File: src/rtl/i2c_slave_mem.sv
// I2C slave with a DEPTH-byte register file: pointer-addressed writes, auto-incrementing reads.
// Latency: pin to filtered level 2+FILT clocks, actions one clock later; backpressure: none (SCL never stretched).
module i2c_slave_mem #(
  parameter logic [6:0] SLV_ADDR = 7'h22,
  parameter int         DEPTH    = 16,
  parameter int         FILT     = 3
) (
  input  logic                     clk,
  input  logic                     rst,
  input  logic                     scl_i,
  input  logic                     sda_i,
  output logic                     sda_oe,
  output logic                     busy,
  output logic                     wr_strobe,
  output logic [$clog2(DEPTH)-1:0] wr_addr,
  output logic [7:0]               wr_data
);
  localparam int AW = $clog2(DEPTH);
  localparam int CW = $clog2(FILT + 1);

  typedef enum logic [3:0] {
    IDLE, ADDR, ADDR_ACK, WR_PTR, PTR_ACK, WR_DATA, DATA_ACK, RD_DATA, RD_ACK, WAIT
  } state_t;

  // Line index 1 is SCL, index 0 is SDA.
  logic [1:0]    sync1, sync2, filt, filt_d;
  logic [CW-1:0] cnt [2];

  always_ff @(posedge clk) begin
    if (rst) begin
      sync1  <= 2'b11;
      sync2  <= 2'b11;
      filt   <= 2'b11;
      filt_d <= 2'b11;
      for (int i = 0; i < 2; i++) cnt[i] <= '0;
    end else begin
      sync1  <= {scl_i, sda_i};
      sync2  <= sync1;
      filt_d <= filt;
      for (int i = 0; i < 2; i++) begin
        if (sync2[i] == filt[i]) begin
          cnt[i] <= '0;
        end else if (cnt[i] == CW'(FILT - 1)) begin
          filt[i] <= sync2[i];
          cnt[i]  <= '0;
        end else begin
          cnt[i] <= cnt[i] + 1'b1;
        end
      end
    end
  end

  logic scl_f, sda_f, scl_rise, scl_fall, start, stop;

  assign scl_f    = filt[1];
  assign sda_f    = filt[0];
  assign scl_rise = filt[1] & ~filt_d[1];
  assign scl_fall = ~filt[1] & filt_d[1];
  // SCL must be high and steady; an SDA move coincident with an SCL move is data.
  assign start    = ~filt[0] & filt_d[0] & scl_f & filt_d[1];
  assign stop     = filt[0] & ~filt_d[0] & scl_f & filt_d[1];

  state_t        state, state_n;
  logic [3:0]    bitcnt, bitcnt_n;
  logic [7:0]    shift, shift_n, rx_byte, rd_byte;
  logic [AW-1:0] ptr, ptr_n;
  logic          oe_n, we;
  logic [7:0]    mem [DEPTH];

  assign rx_byte = {shift[6:0], sda_f};
  assign rd_byte = mem[ptr];
  assign busy    = (state != IDLE);

  always_comb begin
    state_n  = state;
    bitcnt_n = bitcnt;
    shift_n  = shift;
    ptr_n    = ptr;
    oe_n     = sda_oe;
    we       = 1'b0;
    if (start) begin
      state_n  = ADDR;
      bitcnt_n = 4'd0;
      oe_n     = 1'b0;
    end else if (stop) begin
      state_n = IDLE;
      oe_n    = 1'b0;
    end else begin
      case (state)
        ADDR, WR_PTR, WR_DATA: begin
          if (scl_rise && bitcnt != 4'd8) begin
            shift_n  = rx_byte;
            bitcnt_n = bitcnt + 1'b1;
            // The write commits on the last data bit, ahead of the ACK slot.
            if (state == WR_DATA && bitcnt == 4'd7) begin
              we    = 1'b1;
              ptr_n = ptr + 1'b1;
            end
          end else if (scl_fall && bitcnt == 4'd8) begin
            oe_n = 1'b1;
            if (state == ADDR) begin
              if (shift[7:1] == SLV_ADDR) begin
                state_n = ADDR_ACK;
              end else begin
                state_n = IDLE;
                oe_n    = 1'b0;
              end
            end else if (state == WR_PTR) begin
              ptr_n   = shift[AW-1:0];
              state_n = PTR_ACK;
            end else begin
              state_n = DATA_ACK;
            end
          end
        end
        ADDR_ACK: begin
          if (scl_fall) begin
            oe_n     = 1'b0;
            bitcnt_n = 4'd0;
            state_n  = WR_PTR;
            if (shift[0]) begin
              state_n  = RD_DATA;
              shift_n  = rd_byte;
              oe_n     = ~rd_byte[7];
              bitcnt_n = 4'd1;
            end
          end
        end
        PTR_ACK, DATA_ACK: begin
          if (scl_fall) begin
            oe_n     = 1'b0;
            bitcnt_n = 4'd0;
            state_n  = WR_DATA;
          end
        end
        RD_DATA: begin
          if (scl_fall) begin
            if (bitcnt == 4'd8) begin
              oe_n    = 1'b0;
              ptr_n   = ptr + 1'b1;
              state_n = RD_ACK;
            end else begin
              oe_n     = ~shift[6];
              shift_n  = {shift[6:0], 1'b0};
              bitcnt_n = bitcnt + 1'b1;
            end
          end
        end
        RD_ACK: begin
          if (scl_rise && sda_f) begin
            state_n = WAIT;
          end else if (scl_fall) begin
            state_n  = RD_DATA;
            shift_n  = rd_byte;
            oe_n     = ~rd_byte[7];
            bitcnt_n = 4'd1;
          end
        end
        default: ;
      endcase
    end
  end

  always_ff @(posedge clk) begin
    if (rst) begin
      state     <= IDLE;
      bitcnt    <= 4'd0;
      shift     <= 8'h00;
      ptr       <= '0;
      sda_oe    <= 1'b0;
      wr_strobe <= 1'b0;
      wr_addr   <= '0;
      wr_data   <= 8'h00;
      for (int i = 0; i < DEPTH; i++) mem[i] <= 8'h00;
    end else begin
      state     <= state_n;
      bitcnt    <= bitcnt_n;
      shift     <= shift_n;
      ptr       <= ptr_n;
      sda_oe    <= oe_n;
      wr_strobe <= we;
      if (we) begin
        wr_addr  <= ptr;
        wr_data  <= rx_byte;
        mem[ptr] <= rx_byte;
      end
    end
  end
endmodule

File: config.mk
export PLATFORM = asap7
export DESIGN_NAME = i2c_slave_mem
export DESIGN_NICKNAME = d
export VERILOG_FILES = /design/src/rtl/i2c_slave_mem.sv
export SDC_FILE = /design/constraint.sdc
export NUM_CORES = 1
export LEC_CHECK = 0
export ABC_AREA = 1
export BUFFER_PORTS_ARGS = -buffer_cell BUFx2_ASAP7_75t_R
export CORE_MARGIN = 1.5
export CORE_UTILIZATION = 55
export CORNER = BC
export CTS_BUF_LIST = BUFx16f_ASAP7_75t_R
export DETAILED_ROUTE_END_ITERATION = 16
export GPL_ROUTABILITY_DRIVEN = 0
export PLACE_DENSITY = 0.72
export SLEW_MARGIN = 20
export SYNTH_ARGS = -nofsm -noshare
export SYNTH_HDL_FRONTEND = slang
export SYNTH_SLANG_ARGS = --single-unit
File: constraint.sdc
# times in ps, capacitances in fF
create_clock -name clk -period 260 [get_ports clk]
set_input_delay 13 -clock clk [delete_from_list [all_inputs] [get_ports clk]]
set_output_delay 13 -clock clk [all_outputs]
set_load 2 [all_outputs]
==> impl_metrics.ini, run 1 <==
[die]
die_height_um = 19.9
die_w_um = 19.9
io_pins = 19
start_util = 0.556
die_area_sq_um = 396
core-area_sq_um = 282
rows = 62

[route]
drtAntennaViolNets = 0
wl_per_cell_um = 2.35
vias_per_cell = 7.54
route.detailed.drc = 0
wirelength_mm = 3.24
first_pass_iters = 4
drt_iter0_drc = 246
vias = 10400

[clocking]
clk_path_buf_depth = 2
clock_latency_ps = 51
cts_buffers = 17
cts_resized = 0
cts_tree = done
cts-root-buf = BUFx16f
h-tree-depth = 4
clk_pin_slew_ps = 12
postCtsSetupBuffers = 0
holdBufCountCts = 7
cts.sinks = 178

[placed_design]
portBuffers = 18
dp_cells = 1339
post-dp-hpwl_mm = 2.27

[sta]
fmax_mhz = 4170
finalHoldViolations = 0
fin_worst_skew_ps = 8.11
period_minus_slack_ps = 240
fin_crit_sh = 0.922
tns_ps = 0
slew_headroom = 0.687
rsz0062_at_grt = no
slew_violations = 0
max_slew.worst_pin.slew_ps = 100
setup-violations-final = 0

[yosys]
synth_warnings = 1
synth_area_per_cell_sq_um = 0.127
ys_seq_area_frac = 0.331
syn_area_sq_um = 157
synth_top_flop_cell = DFFHQNx1
synth_cells = 1233
yosysUniqueCellTypes = 34
synth-async-reset-ratio = 0
synth_fp_nets = 1237
synth-seq-cells = 178

[layout]
final_nets = 1245
n_antenna_cell = 0
regArea_sq_um = 51.9
multi_input_area_sq_um = 91.5
final_util = 0.597
fill_cells = 1458
area_delta_synth_final_pct = 7.32
drive_gt1_frac = 0.200
instances_no_fill = 1378

[power]
p_clk_frac = 0.304
p_per_area_nw_per_um2 = 23000
combinationalPowerShare = 0.390
p_int_w = 0.00233
sw_frac_of_total = 0.398
peakVddDrop_uv = 9010
p_sw_w = 0.00154
leakagePower_nw = 110
p_seq_frac = 0.306

[setup_path]
crit_chain = NOR2x1, AND2x2, NAND3x1, NOR2x2, NAND2x1, BUFx3, NAND3x1, OAI21x1
cpMaxStageDelayCell = DFFHQNx1
start_kind = flop
endpoint_kind = flop
crit_required_ps = 292
cpLargestDelayFamily = simple AND/OR/NAND/NOR gates
critPathMostFrequentCell = NAND3x1
cp.arrival_ps = 271
crit_path_max_fanout = 16
critical_path.max_stage_delay_ps = 47
crit_type = reg -> reg
cp_num_buf_inv = 1

[run_status]
outcome = complete, no violations

[global_routing]
grt_first_pass_wirelength_mm = 5.05
grt_overflow = 0
grt_max_degree = 43
grt_pass1_vias = 9474
grtUsageTotal = 0.102

[min_path]
hp-class = in -> reg

[job]
drv_cap = 0
[flip-flops by register name, summed over array words and instances (netlist names), 4 cells and up, named ones only]
signal and flops:
bitcnt 4, cnt 4, ptr 4, shift 8, wr_data 8, wr_addr 4
state 4, mem 128
[worst register-to-register path: cells and delay by family, from the launching register on]
family | cells | stage delay, ps
buffers and inverters | 1 | 31
and+or+nand+nor | 6 | 138
DFF | 1 | 47
AOI/OAI and AO/OA | 1 | 7
[layout by cell type, fill, tap and decap left out, types with 11 or more instances in the layout]
cell	n
OAI21x1	186
NOR2x1	90
INVx1	136
BUFx2	25
OA21x2	38
BUFx3	30
AO21x1	99
OAI22x1	32
NAND3x1	94
NAND2x1	110
AND2x2	56
BUFx6f	14
AOI21x1	54
INVx2	13
BUFx16f	19
AND3x1	11
DFFHQNx1	177
[layout make-up]
type / instances / area share
multi-input combinational: 823 / 0.543
sequential: 178 / 0.308
inverter: 152 / 0.0417
timing repair buffer: 69 / 0.0385
clock buffer: 19 / 0.0362
tap: 124 / 0.0215
clock inverter: 13 / 0.0104
[layer usage]
metal | global-route usage | vias to the layer above | wire (um)
M5 | 0.0171 | 0 | 40
M2 | 0.233 | 5800 | 1240
M6 | 0 | 0 | 0
M1 | - | 4080 | -
M7 | 0 | - | 0
M3 | 0.219 | 473 | 1690
M4 | 0.0243 | 43 | 273
[power by group through the flow]
stage / Combinational (W) / Clock [W] / Sequential [W]
CTS: 0.00150 / 0.00118 / 0.00118
floorplan: 0.00131 / 0 / 0.00119
detailed placement: 0.00150 / 0 / 0.00121
global placement: 0.00149 / 0 / 0.00121
finish: 0.00151 / 0.00118 / 0.00118
global route: 0.00156 / 0.00122 / 0.00118
[cells by family after synthesis]
| group | synth area share |
|---|---|
| and+or+nand+nor | 0.279 |
| buffers and inverters | 0.0860 |
| AOI/OAI and AO/OA | 0.302 |
| DFF | 0.331 |
| xor gates and xnor gates | 0.00204 |
[stage by stage]
step | hold WS [ps] | total power [W] | worst slack (ps) | cell area (sq um)
after detailed placement | 29.1 | 0.00271 | 21.4 | 160
after floorplan | 17.6 | 0.00250 | 39.3 | 157
final | 12.2 | 0.00387 | 20.4 | 168
after CTS | 9.30 | 0.00387 | 21.5 | 168
after global placement | 29.1 | 0.00271 | 20.6 | 160
after global routing | 11.5 | 0.00397 | 13.9 | 168
[path summary, 6_finish.rpt]
| kind | cells past startpoint | slack [ps] | startpoint | endpoint |
|---|---|---|---|---|
| max | 8 | 20 | bitcnt[0]$_SDFFE_PP0P_ | mem[10][0]$_SDFFCE_PN0P_ |
| min | 4 | 12 | rst | state[0]$_SDFFE_PP0P_ |
| max reg2reg | 8 | 20 | bitcnt[0]$_SDFFE_PP0P_ | mem[10][0]$_SDFFCE_PN0P_ |
| min reg2reg | 1 | 31 | sync1[1]$_SDFF_PP1_ | sync2[1]$_SDFF_PP1_ |
[synth_stat cells (32+ instances only)]
cell type	number	area, sq um
OAI21x1	186	21.7
DFFHQNx1	178	51.9
INVx1	138	6.04
NAND2x1	110	9.62
AO21x1	99	8.66
NAND3x1	94	15.1
NOR2x1	90	7.87
BUFx2	62	4.52
AND2x2	56	4.90
AOI21x1	54	6.30
OA21x2	38	3.88
OAI22x1	32	4.67
(Power assumes the default switching activity.)
==> run 2, diff against run 1 <==
--- a/config.mk
+++ b/config.mk
@@ -10,7 +10,6 @@
 export CORE_MARGIN = 1.5
 export CORE_UTILIZATION = 55
 export CORNER = BC
-export CTS_BUF_LIST = BUFx16f_ASAP7_75t_R
 export DETAILED_ROUTE_END_ITERATION = 16
 export GPL_ROUTABILITY_DRIVEN = 0
 export PLACE_DENSITY = 0.72
==> constraint.sdc (replaced) <==
# times in ps, capacitances in fF
create_clock -name clk -period 260 [get_ports clk]
set_input_delay 26 -clock clk [delete_from_list [all_inputs] [get_ports clk]]
set_output_delay 26 -clock clk [all_outputs]
set_load 2 [all_outputs]
==> impl_metrics.ini, run 2 (synthesized netlist as in run 1, its figures left out) <==
[run_status]
outcome = complete, no violations

[die]
die_area_sq_um = 396
rows = 62
io_pins = 19
core-area_sq_um = 282
die_height_um = 19.9
start_util = 0.556
die_w_um = 19.9

[clocking]
cts_resized = 0
cts-root-buf = BUFx4
holdBufCountCts = 8
clock_latency_ps = 65
cts_buffers = 17
cts_tree = done
h-tree-depth = 4
postCtsSetupBuffers = 0
cts.sinks = 178
clk_path_buf_depth = 2
clk_pin_slew_ps = 15

[sta]
finalHoldViolations = 0
max_slew.worst_pin.slew_ps = 119
slew_headroom = 0.627
period_minus_slack_ps = 244
rsz0062_at_grt = no
tns_ps = 0
slew_violations = 0
fin_crit_sh = 0.937
fmax_mhz = 4100
fin_worst_skew_ps = 5.68
setup-violations-final = 0

[placed_design]
place_area_sq_um = 160
portBuffers = 18
dp_cells = 1341
post-dp-hpwl_mm = 2.31

[global_routing]
grt_first_pass_wirelength_mm = 5.06
grtUsageTotal = 0.103
grt_pass1_vias = 9479
grt_max_degree = 49
grt_overflow = 0

[layout]
drive_gt1_frac = 0.202
area_delta_synth_final_pct = 6.56
final_nets = 1248
design_area_sq_um = 167
top_regs = mem x128, shift x8, wr_data x8
largest_reg_flops = 128
top_register = mem
layout_common_cells = 186 x OAI21x1, 177 x DFFHQNx1, 136 x INVx1
final_util = 0.593
final_common_cell = OAI21x1
instances_no_fill = 1381
n_antenna_cell = 0

[route]
vias = 10400
first_pass_iters = 5
drt_iter0_drc = 209
wirelength_mm = 3.25
route.detailed.drc = 0
vias_per_cell = 7.52
wl_per_cell_um = 2.35
drtAntennaViolNets = 0

[min_path]
hp-class = in -> reg
whs_path_depth = 4
hp-start = rst
min_to = state[0]$_SDFFE_PP0P_

[setup_path]
endpoint_kind = flop
cpMaxStageDelayCell = DFFHQNx1
r2r_setup_slack_ps = 16
reg2reg_from = state[0]$_SDFFE_PP0P_
crit_required_ps = 314
critical_path.max_stage_delay_ps = 61
r2r_cells = 8
critPathMostFrequentCell = NOR2x1
start_kind = flop
crit_type = reg -> reg
cp.arrival_ps = 298
crit_chain = NOR2x1, NAND2x2, INVx2, OAI21x1, AND3x1, NAND3x1, AND2x2, NOR2x1
crit_path_max_fanout = 7

[job]
drv_cap = 0

[power]
leakagePower_nw = 109
peakVddDrop_uv = 7230
p_per_area_nw_per_um2 = 22200
[run 2: routing by layer]
layer | vias to the layer above | wire, um | GRT usage
M7 | - | 0 | 0
M6 | 0 | 0 | 0
M5 | 0 | 50 | 0.0177
M4 | 51 | 250 | 0.0200
M3 | 469 | 1670 | 0.218
M2 | 5785 | 1280 | 0.242
M1 | 4085 | - | -
[run 2: metrics by stage]
step	hold slack [ps]	setup WS, ps	power, W
floorplan	30.4	39.3	0.00250
global route	3.04	11.6	0.00381
CTS	3.45	21.9	0.00371
global placement	30.5	21.6	0.00271
detailed placement	31.6	20.8	0.00271
finish	4.17	16.3	0.00371
[run 2: layout make-up]
type | instances | area [sq um]
Timing Repair Buffer | 72 | 6.68
Fill cell | 1477 | 115
Clock inverter | 9 | 1.36
Inverter | 152 | 7.01
Multi-Input combinational cell | 823 | 91.5
Sequential cell | 178 | 51.9
Clock buffer | 23 | 5.10
Tap cell | 124 | 3.62
[run 2: critical path: cells and delay by family, from the launching register on]
family,cells,cell delay (ps)
flops,1,61
buf+inv,1,18
compound gates,1,11
simple gates,6,138
[run 2: how the worst max path moves through the flow]
stage               cells past startpoint  slack [ps]                  start                 endpoint
floorplan                               8          39  state[1]$_SDFFE_PP0P_                     flop
global placement                        8          22  state[0]$_SDFFE_PP0P_                     flop
detailed placement                      8          21  state[0]$_SDFFE_PP0P_                     flop
CTS                                     8          22  state[0]$_SDFFE_PP0P_                     flop
global route                            8          12   filt[1]$_SDFFE_PP1P_  mem[3][7]$_SDFFCE_PN0P_
finish                                  8          16  state[0]$_SDFFE_PP0P_                     flop
[run 2: report_power, final]
| part | leakage [nW] | internal [W] | switching [W] |
|---|---|---|---|
| sequential | 29.1 | 0.00112 | 0.0000709 |
| combinational | 74.3 | 0.000513 | 0.000991 |
| clock | 5.68 | 0.000583 | 0.000439 |
==> run 3, diff against run 2 <==
--- a/config.mk
+++ b/config.mk
@@ -7,12 +7,11 @@
 export LEC_CHECK = 0
 export ABC_AREA = 1
 export BUFFER_PORTS_ARGS = -buffer_cell BUFx2_ASAP7_75t_R
-export CORE_MARGIN = 1.5
 export CORE_UTILIZATION = 55
 export CORNER = BC
 export DETAILED_ROUTE_END_ITERATION = 16
 export GPL_ROUTABILITY_DRIVEN = 0
-export PLACE_DENSITY = 0.72
+export PLACE_DENSITY = 0.73
 export SLEW_MARGIN = 20
 export SYNTH_ARGS = -nofsm -noshare
 export SYNTH_HDL_FRONTEND = slang
==> impl_metrics.ini, run 3 (synthesized netlist as in run 1, its figures left out) <==
[run_status]
outcome = complete, no violations

[power]
leakagePower_nw = 109
sw_frac_of_total = 0.407
peakVddDrop_uv = 6440
p_per_area_nw_per_um2 = 22100
combinationalPowerShare = 0.408
p_int_w = 0.00219
p_clk_frac = 0.272
p_seq_frac = 0.320
p_sw_w = 0.00150

[die]
rows = 62
core-area_sq_um = 282
die_area_sq_um = 357
die_height_um = 18.9
start_util = 0.556
die_w_um = 18.9
io_pins = 19

[sta]
setup-violations-final = 0
fin_worst_skew_ps = 4.83
period_minus_slack_ps = 241
slew_violations = 0
fmax_mhz = 4160
max_slew.worst_pin.slew_ps = 106
fin_crit_sh = 0.925
finalHoldViolations = 0
tns_ps = 0
slew_headroom = 0.669
rsz0062_at_grt = no
setup_ws_ps = 19.5

[clocking]
cts_tree = done
cts-root-buf = BUFx4
postCtsSetupBuffers = 0
h-tree-depth = 4
cts_buffers = 17
clk_path_buf_depth = 2
cts.sinks = 178
clock_latency_ps = 65
clk_pin_slew_ps = 18

[setup_path]
crit_path_max_fanout = 7
cp.arrival_ps = 296
crit_required_ps = 315
endpoint_kind = flop
crit_type = reg -> reg
start_kind = flop

[route]
wl_per_cell_um = 2.34
route.detailed.drc = 0
wl_m4_um = 260
routedLengthm2_mm = 1.25
top_layer_used = M7
first_pass_iters = 4
drt_iter0_drc = 191
wirelength_mm = 3.22
vias = 10500
drtAntennaViolNets = 0
vias_per_cell = 7.59
route.m3.wl_mm = 1.66

[global_routing]
grtUsageTotal = 0.111
grt_first_pass_wirelength_mm = 5.02
grt_pass1_vias = 9407
grt_max_degree = 46
grt_overflow = 0

[layout]
area_delta_synth_final_pct = 6.44
largest_reg_flops = 128
top_register = mem
final_common_cell = OAI21x1
top_regs = mem x128, shift x8, wr_data x8
multi_input_area_sq_um = 91.5
final_nets = 1247
drive_gt1_frac = 0.201
layout_common_cells = 186 x OAI21x1, 177 x DFFHQNx1, 136 x INVx1
fill_cells = 1501
regArea_sq_um = 51.9
n_antenna_cell = 0

[min_path]
hp-class = in -> reg

[job]
drv_cap = 0

[placed_design]
post-dp-hpwl_mm = 2.29
portBuffers = 18
dp_slack_ps = 21.3
[run 3: cell types whose count changed in the layout (fill, tap and decap cells not counted)]
cell          delta
BUFx12           -1
BUFx3            -3
BUFx6f           +2
CKINVDCx5p33     +1
CKINVDCx6p67     -1
INVx5            -1
INVx8            +1
[run 3: worst paths after layout]
| check | end | startpoint | depth (start not counted) | slack, ps |
|---|---|---|---|---|
| worst max-delay path | flop | state[0]$_SDFFE_PP0P_ | 8 | 19 |
| worst min-delay path | sync1[0]$_SDFF_PP1_ | sda_i | 5 | 9 |
| worst max register to register | flop | state[0]$_SDFFE_PP0P_ | 8 | 19 |
| worst min register to register | sync2[1]$_SDFF_PP1_ | sync1[1]$_SDFF_PP1_ | 1 | 30 |
[run 3: layer usage]
metal | vias up | global-route usage
M4 | 47 | 0.0211
M3 | 465 | 0.232
M6 | 2 | 0.000175
M7 | - | 0.000942
M1 | 4082 | -
M5 | 4 | 0.0216
M2 | 5862 | 0.264
[run 3: what timing repair did]
action,CTS,global route
endpoints found under the hold margin,3,0
hold buffers,8,0
resized for setup,0,0
[run 3: power groups by stage]
stage	combinational [W]	clock (W)	sequential, W
after floorplan	0.00131	0	0.00119
after global placement	0.00149	0	0.00122
after detailed placement	0.00149	0	0.00122
after CTS	0.00150	0.00100	0.00118
after global routing	0.00156	0.00104	0.00118
final	0.00150	0.00100	0.00118
[run 3: worst max-delay path, stage by stage, from the launching register on]
cell,delay [ps]
DFFHQNx1,62
NOR2x1,30
NAND2x2,23
INVx2,18
OAI21x1,11
AND3x1,28
NAND3x1,22
AND2x2,25
NOR2x1,9
[run 3: through the flow]
step                       util  total power (W)  hold WS [ps]  instance area (sq um)  std cells
after floorplan               -          0.00250          30.4                    157       1233
after global placement    0.568          0.00270          30.6                    160       1340
after detailed placement  0.568          0.00271          31.1                    160       1340
after CTS                 0.592          0.00368          6.72                    167       1379
after global routing      0.592          0.00378          6.51                    167       1379
final                     0.592          0.00369          9.05                    167       1379
[run 3: area by class of cell]
cell class	instances	share of cell area
clock buffers	22	0.0292
clock inverters	9	0.00821
inverters	152	0.0420
multi-input cells	823	0.548
flip-flops and latches	178	0.311
well taps	124	0.0217
repair buffers	71	0.0402
